$ cat config.mk
export PLATFORM = asap7
export DESIGN_NAME = pipe_hazard_ctrl
export DESIGN_NICKNAME = d
export VERILOG_FILES = /design/src/rtl/pipe_hazard_ctrl.sv
export SDC_FILE = /design/constraint.sdc
export NUM_CORES = 1
export LEC_CHECK = 0
export BUFFER_PORTS_ARGS = -buffer_cell BUFx2_ASAP7_75t_R
export CAP_MARGIN = 15
export CORE_ASPECT_RATIO = 1.5
export CORE_MARGIN = 2
export CORE_UTILIZATION = 45
export CORNER = TC
export CTS_BUF_LIST = BUFx16f_ASAP7_75t_R
export DETAILED_ROUTE_END_ITERATION = 7
export PLACE_DENSITY = 0.7
export SLEW_MARGIN = 5
export SYNTH_ARGS = -nofsm -noshare
export SYNTH_HDL_FRONTEND = slang
export SYNTH_SLANG_ARGS = --single-unit
$ cat constraint.sdc
# times in ps, capacitances in fF
create_clock -name clk -period 350 [get_ports clk]
set_input_delay 35 -clock clk [delete_from_list [all_inputs] [get_ports clk]]
set_output_delay 35 -clock clk [all_outputs]
set_load 2 [all_outputs]
$ cat src/rtl/pipe_hazard_ctrl.sv
// rtl/pipe_hazard_ctrl.sv - hold/flush/bubble/freeze controller for the 5-stage pipeline
module pipe_hazard_ctrl #(
    parameter int REG_BITS     = 5,
    parameter int CNT_W        = 16,
    parameter int MISS_TIMEOUT = 256
) (
    input  logic                clk,
    input  logic                rst,
    input  logic [REG_BITS-1:0] D_rs1,
    input  logic [REG_BITS-1:0] D_rs2,
    input  logic                D_use_rs1,
    input  logic                D_use_rs2,
    input  logic                EX_valid,
    input  logic                EX_is_load,
    input  logic [REG_BITS-1:0] EX_rd,
    input  logic                EX_mispredict,
    input  logic                MEM_miss,
    input  logic                MEM_ready,
    output logic                stall_F,
    output logic                stall_D,
    output logic                flush_D,
    output logic                bubble_EX,
    output logic                MEM_stall,
    output logic                miss_timeout,
    output logic [CNT_W-1:0]    stall_cnt,
    output logic [CNT_W-1:0]    flush_cnt
);

    typedef enum logic {
        RUN  = 1'b0,
        MISS = 1'b1
    } state_t;

    localparam int TW = $clog2(MISS_TIMEOUT + 1);

    state_t          state;
    state_t          state_next;
    logic [TW-1:0]   miss_timer;
    logic            load_use;
    logic            evaluate;

    always_comb begin
        load_use = EX_valid && EX_is_load && (EX_rd != '0) &&
                   ((D_use_rs1 && (D_rs1 == EX_rd)) || (D_use_rs2 && (D_rs2 == EX_rd)));
    end

    // evaluate marks cycles where the pipeline moves: RUN without a miss, or the MISS release cycle
    always_comb begin
        state_next = state;
        MEM_stall  = 1'b0;
        stall_F    = 1'b0;
        stall_D    = 1'b0;
        flush_D    = 1'b0;
        bubble_EX  = 1'b0;
        evaluate   = 1'b0;
        case (state)
            RUN: begin
                if (MEM_miss) begin
                    MEM_stall  = 1'b1;
                    state_next = MISS;
                end else begin
                    evaluate = 1'b1;
                end
            end
            MISS: begin
                if (MEM_ready) begin
                    state_next = RUN;
                    evaluate   = 1'b1;
                end else begin
                    MEM_stall = 1'b1;
                end
            end
            default: state_next = RUN;
        endcase
        if (evaluate) begin
            if (EX_mispredict) begin
                flush_D   = 1'b1;
                bubble_EX = 1'b1;
            end else if (load_use) begin
                stall_F   = 1'b1;
                stall_D   = 1'b1;
                bubble_EX = 1'b1;
            end
        end
        if (rst) begin
            state_next = RUN;
            MEM_stall  = 1'b0;
            stall_F    = 1'b0;
            stall_D    = 1'b0;
            flush_D    = 1'b0;
            bubble_EX  = 1'b0;
        end
    end

    always_ff @(posedge clk) begin
        if (rst) begin
            state        <= RUN;
            miss_timer   <= '0;
            miss_timeout <= 1'b0;
            stall_cnt    <= '0;
            flush_cnt    <= '0;
        end else begin
            state <= state_next;
            // timer holds the number of MISS cycles completed; it saturates so the flag stays meaningful
            if (state == MISS) begin
                if (miss_timer != TW'(MISS_TIMEOUT))
                    miss_timer <= miss_timer + 1'b1;
                if (miss_timer == TW'(MISS_TIMEOUT - 1))
                    miss_timeout <= 1'b1;
            end else begin
                miss_timer <= '0;
            end
            if ((stall_D || MEM_stall) && (stall_cnt != '1))
                stall_cnt <= stall_cnt + 1'b1;
            if (flush_D && (flush_cnt != '1))
                flush_cnt <= flush_cnt + 1'b1;
        end
    end

endmodule

==> results of run 1 <==
[placed cells by master (no fill, tap or decap)]
cell type / instances
AND2x2: 14
AND3x1: 21
AND3x2: 1
AND4x1: 9
AND5x1: 4
AO21x1: 9
AO21x2: 1
AO22x1: 1
AO31x2: 3
AOI211x1: 1
AOI21x1: 2
BUFx16f: 5
BUFx2: 61
BUFx3: 9
DFFHQNx1: 43
INVx1: 42
INVx2: 3
NAND2x1: 8
NAND3x1: 1
NOR2x1: 14
NOR2x2: 1
NOR3x1: 3
OA211x2: 1
OA21x2: 7
OA31x2: 4
OAI21x1: 7
OR2x2: 7
OR3x1: 18
OR4x1: 12
OR5x1: 5
XNOR2x2: 17
XOR2x2: 2
[power groups by stage]
stage / sequential [mW] / clock, mW / combinational [mW]
detailed placement: 0.154 / 0 / 0.0299
floorplan: 0.155 / 0 / 0.0193
finish: 0.151 / 0.156 / 0.0296
CTS: 0.151 / 0.158 / 0.0300
global route: 0.151 / 0.162 / 0.0312
global placement: 0.154 / 0 / 0.0297
[worst paths after layout]
kind                            depth (start not counted)             to
worst max register to register                          6  stall_cnt[13]
worst min-delay path                                    2  flush_cnt[14]
worst min register to register                          1   miss_timeout
worst max-delay path                                    6  stall_cnt[13]
[sequential cells by signal, summed over array words and instances (netlist names)]
register,cells
flush_cnt,16
stall_cnt,16
miss_timer,9
miss_timeout,1
state,1
[metal layers]
metal,global-route usage,up-vias,share of wire
M7,0,-,0
M6,0,0,0
M5,0.0313,0,0.099
M4,0.0281,54,0.085
M3,0.108,115,0.48
M2,0.0986,1287,0.33
M1,-,1045,-
[worst max-delay path, cell delays in order (launching register included)]
cell,delay [ps]
DFFHQNx1,52
OR5x1,58
OR5x1,60
OR4x1,54
OR2x2,48
AND5x1,36
AO21x2,25
[cell families after synthesis]
logic type | count (synthesis)
buffers and inverters | 52
DFF | 43
and+or+nand+nor | 118
AOI/OAI and AO/OA | 36
xor gates and xnor gates | 19
[cell type report]
| type | count | share of cell area |
|---|---|---|
| clock buffers | 5 | 0.0377 |
| flip-flops and latches | 43 | 0.295 |
| well taps | 76 | 0.0521 |
| clock inverters | 2 | 0.00274 |
| inverters | 43 | 0.0445 |
| multi-input cells | 173 | 0.445 |
| repair buffers | 70 | 0.123 |
[through the flow]
stage / setup TNS, ps / hold WS, ps / total power [mW]
global placement: -4.78 / 53.2 / 0.184
CTS: 0 / 11.1 / 0.338
finish: 0 / 10.9 / 0.336
floorplan: 0 / 48.2 / 0.174
global route: 0 / 11.5 / 0.344
detailed placement: -12.0 / 53.8 / 0.184
==> flow_summary.toml, run 1 <==
[run_status]
status = "finished clean"

[synth]
synth.distinct_cells = 30
yosysTopAreaCellShare = 0.367
async_flop_share = 0
synth_seq_cells = 43
yosysTopAreaCell = "DFFHQNx1"
synth_xor_area_frac = 0.0893
yosysMostFrequentCell = "DFFHQNx1"
syn_avg_cell_area_sq_um = 0.127
synth_comb_area_leader = "simple AND/OR/NAND/NOR gates"
netlist_instances = 268
syn-num-nets = 292
yosys.area_share.simple = 0.328
ys_warn_count = 1
synth_compound_area_frac = 0.136
ys_top_cells_by_count = "43 x DFFHQNx1, 42 x INVx1, 21 x AND3x1"
synth_area_leaders = "DFFHQNx1 37%, XNOR2x2 8.0%, AND3x1 5.4%, INVx1 5.4%, OR3x1 4.6%"
ys.flop_type = "DFFHQNx1"
syn_area_sq_um = 34.1
yosys.area_share.adder = 0
ys_seq_area_frac = 0.367

[cells_and_area]
stdcell_area_sq_um = 42.6
regArea_sq_um = 12.5
fillers = 393
diodes = 0
area_delta_synth_final_pct = 24.7
drive_gt1_frac = 0.405
final_util = 0.591
final_cells = 412
multi_input_area_sq_um = 19.0
fin_nets = 360

[floorplanning]
fp-row-count = 38
pin_count = 62
die_w_um = 11.1
die_y_um = 14.7
core_sq_um = 72.0
start_util = 0.474
dieArea_sq_um = 163

[power_and_ir_drop]
power_density_mw_per_mm2 = 7900
combPwrFrac = 0.088
clkPwrFrac = 0.464
swShare = 0.213
vdd_drop_max_v = 0.00306
p_int_uw = 265
p_sw_uw = 71.8
p_leak_nw = 40.3
seq_power_share = 0.448

[timing]
fmax_mhz = 2950
hold_viol = 0
worst_pin_slew_ps = 114
rsz0062_at_grt = "no"
slew_headroom = 0.644
worst_slack_ps = 11.6
fin_crit_sh = 0.967
skew_ps = 2.24
setup_viol = 0
report.final.slew_viol_count = 0
min_period_ps = 338

[placed_design]
place_ws_ps = -5.36
post_dp_cell_area_sq_um = 40.8
routabilityCongestion = 0.539
dp.cells = 405
portBuffers = 61
hpwl_um = 572

[critical_path]
rrSetupSlack_ps = 12
reg2reg_from = "stall_cnt[3]"
critPathArrivalTime_ps = 374
critPathMaxFanout = 12
required_ps = 386
end_kind = "register"
critPathKind = "reg2reg"
worstSetupStartpoint = "stall_cnt[3]"
start_kind = "register"

[clock_network]
cts.clk_slew.worst_paths_ps = 11
cts.path.max_buffers = 2
root_buffer = "BUFx16f"
cts_setup_buffers = 0
numCtsBuffers = 5
h-tree-depth = 2
cts_tree = "done"
ctsResizeCount = 1
clk_latency_ps = 41
cts_sinks = 43
cts_hold_buf = 0

[min_path]
hp-class = "in2reg"
hold_start = "rst"

[grt]
grt_pass1_vias = 2513
track_usage = 0.0543
grt_max_degree = 25
grt_overflow = 0
grt_pass1_wl_mm = 1.15

[routing]
vias_per_cell = 6.07
wl_m4_um = 60
num_vias = 2501
drt_iter0_markers = 38
wl_m3_um = 338
drtPass1Iterations = 3
wl_um = 708
drtAntennaViolNets = 0
drt-m2-wl_um = 237
drt-wirelength-per-cell_um = 1.72
drc = 0

[flow_run]
maxCapViolCount = 0
Power figures use the tool's default switching activity.
==> inputs of run 2 (changes only) <==
--- a/config.mk
+++ b/config.mk
@@ -5,6 +5,7 @@
 export SDC_FILE = /design/constraint.sdc
 export NUM_CORES = 1
 export LEC_CHECK = 0
+export ABC_AREA = 1
 export BUFFER_PORTS_ARGS = -buffer_cell BUFx2_ASAP7_75t_R
 export CAP_MARGIN = 15
 export CORE_ASPECT_RATIO = 1.5
@@ -13,7 +14,7 @@
 export CORNER = TC
 export CTS_BUF_LIST = BUFx16f_ASAP7_75t_R
 export DETAILED_ROUTE_END_ITERATION = 7
-export PLACE_DENSITY = 0.7
+export PLACE_DENSITY = 0.68
 export SLEW_MARGIN = 5
 export SYNTH_ARGS = -nofsm -noshare
 export SYNTH_HDL_FRONTEND = slang
==> run 2 against run 1 <==
  * Final cell count increased by 17%
  * Critical endpoint is now stall_cnt[3]
  * Core utilization decreased by 2.6 points
  * First-iteration DRC count is 63% higher
  * Critical path type unchanged
==> flow_summary.toml, run 2 <==
[clock_network]
h-tree-depth = 2
cts.path.max_buffers = 2
cts_setup_buffers = 0
cts_sinks = 43
ctsResizeCount = 0
cts_tree = "done"
cts_hold_buf = 0
cts.clk_slew.worst_paths_ps = 12
numCtsBuffers = 5
clk_latency_ps = 41
root_buffer = "BUFx16f"

[cells_and_area]
drive_gt1_frac = 0.309
top_regs = "flush_cnt: 16 flops, stall_cnt: 16 flops, miss_timer: 9 flops"
fillers = 501
fin_nets = 421
stdcell_area_sq_um = 49.1
diodes = 0
regArea_sq_um = 12.5
multi_input_area_sq_um = 24.5
final_cell_mix = "61 x BUFx2, 50 x INVx1, 48 x NAND2x1, 43 x DFFHQNx1, 38 x AOI21x1"
area_delta_synth_final_pct = 21.7
final_common_cell = "BUFx2"

[critical_path]
rrSetupSlack_ps = 36
critPathMaxFanout = 12
reg2reg_from = "stall_cnt[0]"
critPathArrivalTime_ps = 339
cp-endpoint = "stall_cnt[3]"
r2r-end = "stall_cnt[3]"
end_kind = "register"
start_kind = "register"
rr_worst_depth = 10
worstSetupStartpoint = "stall_cnt[0]"
required_ps = 376
critPathKind = "reg2reg"

[timing]
skew_ps = 2.63
worst_pin_slew_ps = 98.4
rsz0062_at_grt = "no"
min_period_ps = 314
report.final.slew_viol_count = 0
fmax_mhz = 3190
slew_headroom = 0.692
hold_viol = 0
fin_crit_sh = 0.896
fin_tns_setup_ps = 0
setup_viol = 0

[grt]
grt_overflow = 0
grt_pass1_wl_mm = 1.26
track_usage = 0.0522
grt_pass1_vias = 2732
grt_max_degree = 23

[synth]
synth_seq_cells = 43
synth.distinct_cells = 28
ys_warn_count = 1
netlist_instances = 333
yosys.area_share.simple = 0.298
yosysTopAreaCell = "DFFHQNx1"
synth_compound_area_frac = 0.205
yosysMostFrequentCell = "INVx1"
ys.flop_type = "DFFHQNx1"
synth_xor_area_frac = 0.103
syn-num-nets = 357
ys_top_cells_by_count = "50 x INVx1, 48 x NAND2x1, 43 x DFFHQNx1"
synth_area_leaders = "DFFHQNx1 31%, AOI21x1 11%, NAND2x1 10%, XOR2x2 10%, NOR2x1 6.7%"
syn_area_sq_um = 40.4
yosys.area_share.adder = 0
syn_avg_cell_area_sq_um = 0.121
synth_comb_area_leader = "simple AND/OR/NAND/NOR gates"
yosysTopAreaCellShare = 0.310
async_flop_share = 0
ys_seq_area_frac = 0.310

[floorplanning]
dieArea_sq_um = 183
core_sq_um = 87.0
die_w_um = 11.7
fp-row-count = 42
pin_count = 62
start_util = 0.465
die_y_um = 15.6

[routing]
wl_um = 754
drtPass1Iterations = 3
num_vias = 2751
wl_m4_um = 64
drt_iter0_markers = 62
vias_per_cell = 5.71
drc = 0
drt-m2-wl_um = 260
drtAntennaViolNets = 0
wl_m3_um = 401
drt-wirelength-per-cell_um = 1.56

[placed_design]
routabilityCongestion = 0.535
hpwl_um = 623
portBuffers = 61
post_dp_cell_area_sq_um = 47.1

[min_path]
hp-class = "in2reg"

[power_and_ir_drop]
p_sw_uw = 82.2
p_leak_nw = 44.2
p_int_uw = 284
power_density_mw_per_mm2 = 7450
clkPwrFrac = 0.492
combPwrFrac = 0.099
vdd_drop_max_v = 0.00282
seq_power_share = 0.410
swShare = 0.225

[flow_run]
maxCapViolCount = 0

[run_status]
status = "finished clean"
## run 2: kinds of logic after synthesis
family,Yosys count
compound gates,73
xor+xnor,26
buf+inv,65
flops,43
simple gates,126
## run 2: worst min-delay path by stage
stage                       start             to  slack (ps)  cells past startpoint
floorplan            miss_timeout   miss_timeout          52                      1
global placement    flush_cnt[15]  flush_cnt[15]          53                      1
detailed placement  flush_cnt[15]  flush_cnt[15]          54                      1
CTS                           rst   stall_cnt[6]          35                      2
global route                  rst  stall_cnt[10]          36                      2
finish                        rst   stall_cnt[6]          34                      2
## run 2: per-stage QoR
step	power, mW	util	cells	setup slack (ps)	hold slack, ps
CTS	0.369	0.565	482	36.0	34.6
global placement	0.190	0.542	474	34.4	53.4
floorplan	0.180	-	333	29.5	51.8
global route	0.374	0.565	482	18.4	36.2
finish	0.366	0.565	482	36.5	34.4
detailed placement	0.190	0.542	474	32.4	53.6
## run 2: metal layers
| layer | vias up | share of wire | global-route usage |
|---|---|---|---|
| M7 | - | 0 | 0 |
| M6 | 0 | 0 | 0 |
| M5 | 0 | 0.036 | 0.0162 |
| M4 | 38 | 0.085 | 0.0276 |
| M3 | 106 | 0.53 | 0.112 |
| M2 | 1432 | 0.34 | 0.0974 |
| M1 | 1175 | - | - |
## run 2: final cells by class
cell class | instances | share of cell area
Clock buffer | 6 | 0.0392
Clock inverter | 2 | 0.00237
Inverter | 54 | 0.0495
Multi-Input combinational cell | 225 | 0.499
Sequential cell | 43 | 0.255
Tap cell | 84 | 0.0498
Timing Repair Buffer | 68 | 0.105
## run 2: critical path: stages (launching register included)
cell,delay [ps]
DFFHQNx1,65
NOR2x1,29
AND3x2,31
NAND2x2,22
NOR2x2,22
NAND2x2,24
NOR2x2,15
AOI21x1,25
BUFx6f,31
NAND2x1,13
AOI21x1,13
## run 2: power by group through the flow
stage          combinational, mW  clock, mW  sequential [mW]
4_1_cts                   0.0368      0.182            0.150
3_3_place_gp              0.0366          0            0.154
5_1_grt                   0.0381      0.186            0.150
2_1_floorplan             0.0271          0            0.153
6_report                  0.0362      0.180            0.150
3_5_place_dp              0.0367          0            0.154
==> inputs of run 3 (changes only) <==
--- a/config.mk
+++ b/config.mk
@@ -10,11 +10,11 @@
 export CAP_MARGIN = 15
 export CORE_ASPECT_RATIO = 1.5
 export CORE_MARGIN = 2
-export CORE_UTILIZATION = 45
+export CORE_UTILIZATION = 61
 export CORNER = TC
 export CTS_BUF_LIST = BUFx16f_ASAP7_75t_R
 export DETAILED_ROUTE_END_ITERATION = 7
-export PLACE_DENSITY = 0.68
+export PLACE_DENSITY = 0.88
 export SLEW_MARGIN = 5
 export SYNTH_ARGS = -nofsm -noshare
 export SYNTH_HDL_FRONTEND = slang
==> constraint.sdc (replaced) <==
# times in ps, capacitances in fF
create_clock -name clk -period 388 [get_ports clk]
set_input_delay 38.8 -clock clk [delete_from_list [all_inputs] [get_ports clk]]
set_output_delay 38.8 -clock clk [all_outputs]
set_load 2 [all_outputs]
==> run 3 against run 2 <==
  * Core utilization grew 19 points
  * Highest routed layer unchanged
  * Maximum frequency shrank 1.8%
  * Global-route usage grew 1.4 points
  * Critical path type unchanged
  * Sequential share of layout area grew 0.38 points
  * Clock skew shrank 0.22 ps
  * Flip-flop and latch count is the same
  * Wire length grew 3.3%
  * Combinational power shrank 11%
==> flow_summary.toml, run 3 (same netlist as run 2, synthesis figures left out) <==
[run_status]
status = "finished clean"

[cells_and_area]
final_cell_mix = "61 x BUFx2, 50 x INVx1, 48 x NAND2x1, 43 x DFFHQNx1, 38 x AOI21x1"
stdcell_area_sq_um = 48.4
final_util = 0.756
top_regs = "flush_cnt: 16 flops, stall_cnt: 16 flops, miss_timer: 9 flops"
final_common_cell = "BUFx2"
diodes = 0
fin_nets = 421
drive_gt1_frac = 0.309
final_cells = 470
area_delta_synth_final_pct = 19.9

[min_path]
hold_start = "rst"
hp-class = "in2reg"
hold_depth = 4
min_to = "stall_cnt[11]"

[routing]
drtPass1Iterations = 3
drt-wirelength-per-cell_um = 1.66
drc = 0
wl_m4_um = 63
num_vias = 2894
drtAntennaViolNets = 0
drt-m2-wl_um = 236
routed.top_layer = "M5"
drt_iter0_markers = 48
wl_um = 779
vias_per_cell = 6.16
wl_m3_um = 439

[timing]
setup_viol = 0
holdWs_ps = 38.2
report.final.slew_viol_count = 0
fin_tns_setup_ps = 0
hold_viol = 0
rsz0062_at_grt = "no"
worst_pin_slew_ps = 141
min_period_ps = 319
slew_headroom = 0.560
worst_slack_ps = 68.6
fmax_mhz = 3130
skew_ps = 2.41
fin_crit_sh = 0.823

[critical_path]
critPathArrivalTime_ps = 341
critPathMaxFanout = 14
rr_worst_depth = 10
critical_path.cell_chain = "NOR2x1 > AND3x2 > NAND2x2 > NOR2x2 > NAND2x2 > NOR2x2 > AOI21x1 > BUFx3 > NAND2x1 > AOI21x1"
r2r-end = "stall_cnt[14]"
start_kind = "register"
end_kind = "register"
required_ps = 410
critPathTopFamily = "simple AND/OR/NAND/NOR gates"
cpMaxStageDelayCell = "DFFHQNx1"
critPathBufInv = 1
critPathKind = "reg2reg"
worst-path-stages = 10
reg2reg_from = "stall_cnt[0]"
rrSetupSlack_ps = 69
slowest_delay_ps = 65

[clock_network]
cts_hold_buf = 0
cts_tree = "done"
clk_latency_ps = 40
h-tree-depth = 2
cts_setup_buffers = 0
numCtsBuffers = 5
cts.path.max_buffers = 2
ctsResizeCount = 0
cts.clk_slew.worst_paths_ps = 11
root_buffer = "BUFx16f"
cts_sinks = 43

[placed_design]
post_dp_cell_area_sq_um = 46.6
routabilityCongestion = 0.550
place_ws_ps = 67.6
portBuffers = 61
hpwl_um = 628
dp.cells = 462

[floorplanning]
start_util = 0.631
fp-row-count = 36
dieArea_sq_um = 149
pin_count = 62
core_sq_um = 64.0
die_y_um = 14.0
die_w_um = 10.6

[power_and_ir_drop]
p_leak_nw = 43.5
vdd_drop_max_v = 0.00291
power_density_mw_per_mm2 = 6450
power_uw = 312

[grt]
grt_overflow = 0
grt_pass1_vias = 2867
grt_pass1_wl_mm = 1.28
grt_max_degree = 33
track_usage = 0.0658

[flow_run]
maxCapViolCount = 0
-- run 3: cell count changes in the layout (fill, tap and decap cells not counted), sizes merged --
| cell | delta |
|---|---|
| INV | +1 |
| BUF | -1 |
-- run 3: metal layers --
layer | track usage | vias to the layer above
M6 | 0 | 0
M5 | 0.0243 | 0
M3 | 0.153 | 148
M4 | 0.0250 | 46
M1 | - | 1175
M7 | 0 | -
M2 | 0.113 | 1525
-- run 3: worst max-delay path by stage --
| stage | startpoint | end |
|---|---|---|
| 3_3_place_gp | flush_cnt[0] | flush_cnt[5] |
| 4_1_cts | stall_cnt[0] | stall_cnt[1] |
| 6_report | stall_cnt[0] | stall_cnt[14] |
| 3_5_place_dp | flush_cnt[0] | flush_cnt[5] |
| 5_1_grt | flush_cnt[0] | flush_cnt[14] |
| 2_1_floorplan | stall_cnt[0] | stall_cnt[10] |
-- run 3: worst register-to-register path: stages (launching register included) --
cell and delay, ps:
DFFHQNx1 65, NOR2x1 29, AND3x2 31, NAND2x2 23
NOR2x2 23, NAND2x2 26, NOR2x2 17, AOI21x1 15
BUFx3 38, NAND2x1 21, AOI21x1 15
-- run 3: where the power goes --
group / switching [mW] / internal, mW
clock network: 0.0534 / 0.0913
registers: 0.00120 / 0.134
logic: 0.0186 / 0.0137
-- run 3: area by class of cell --
cell class / count / area (sq um)
fill: 354 / 15.6
multi-input combinational: 225 / 24.5
clock buffer: 5 / 1.60
sequential: 43 / 12.5
tap: 72 / 2.10
timing repair buffer: 68 / 5.06
clock inverter: 3 / 0.190
inverter: 54 / 2.43
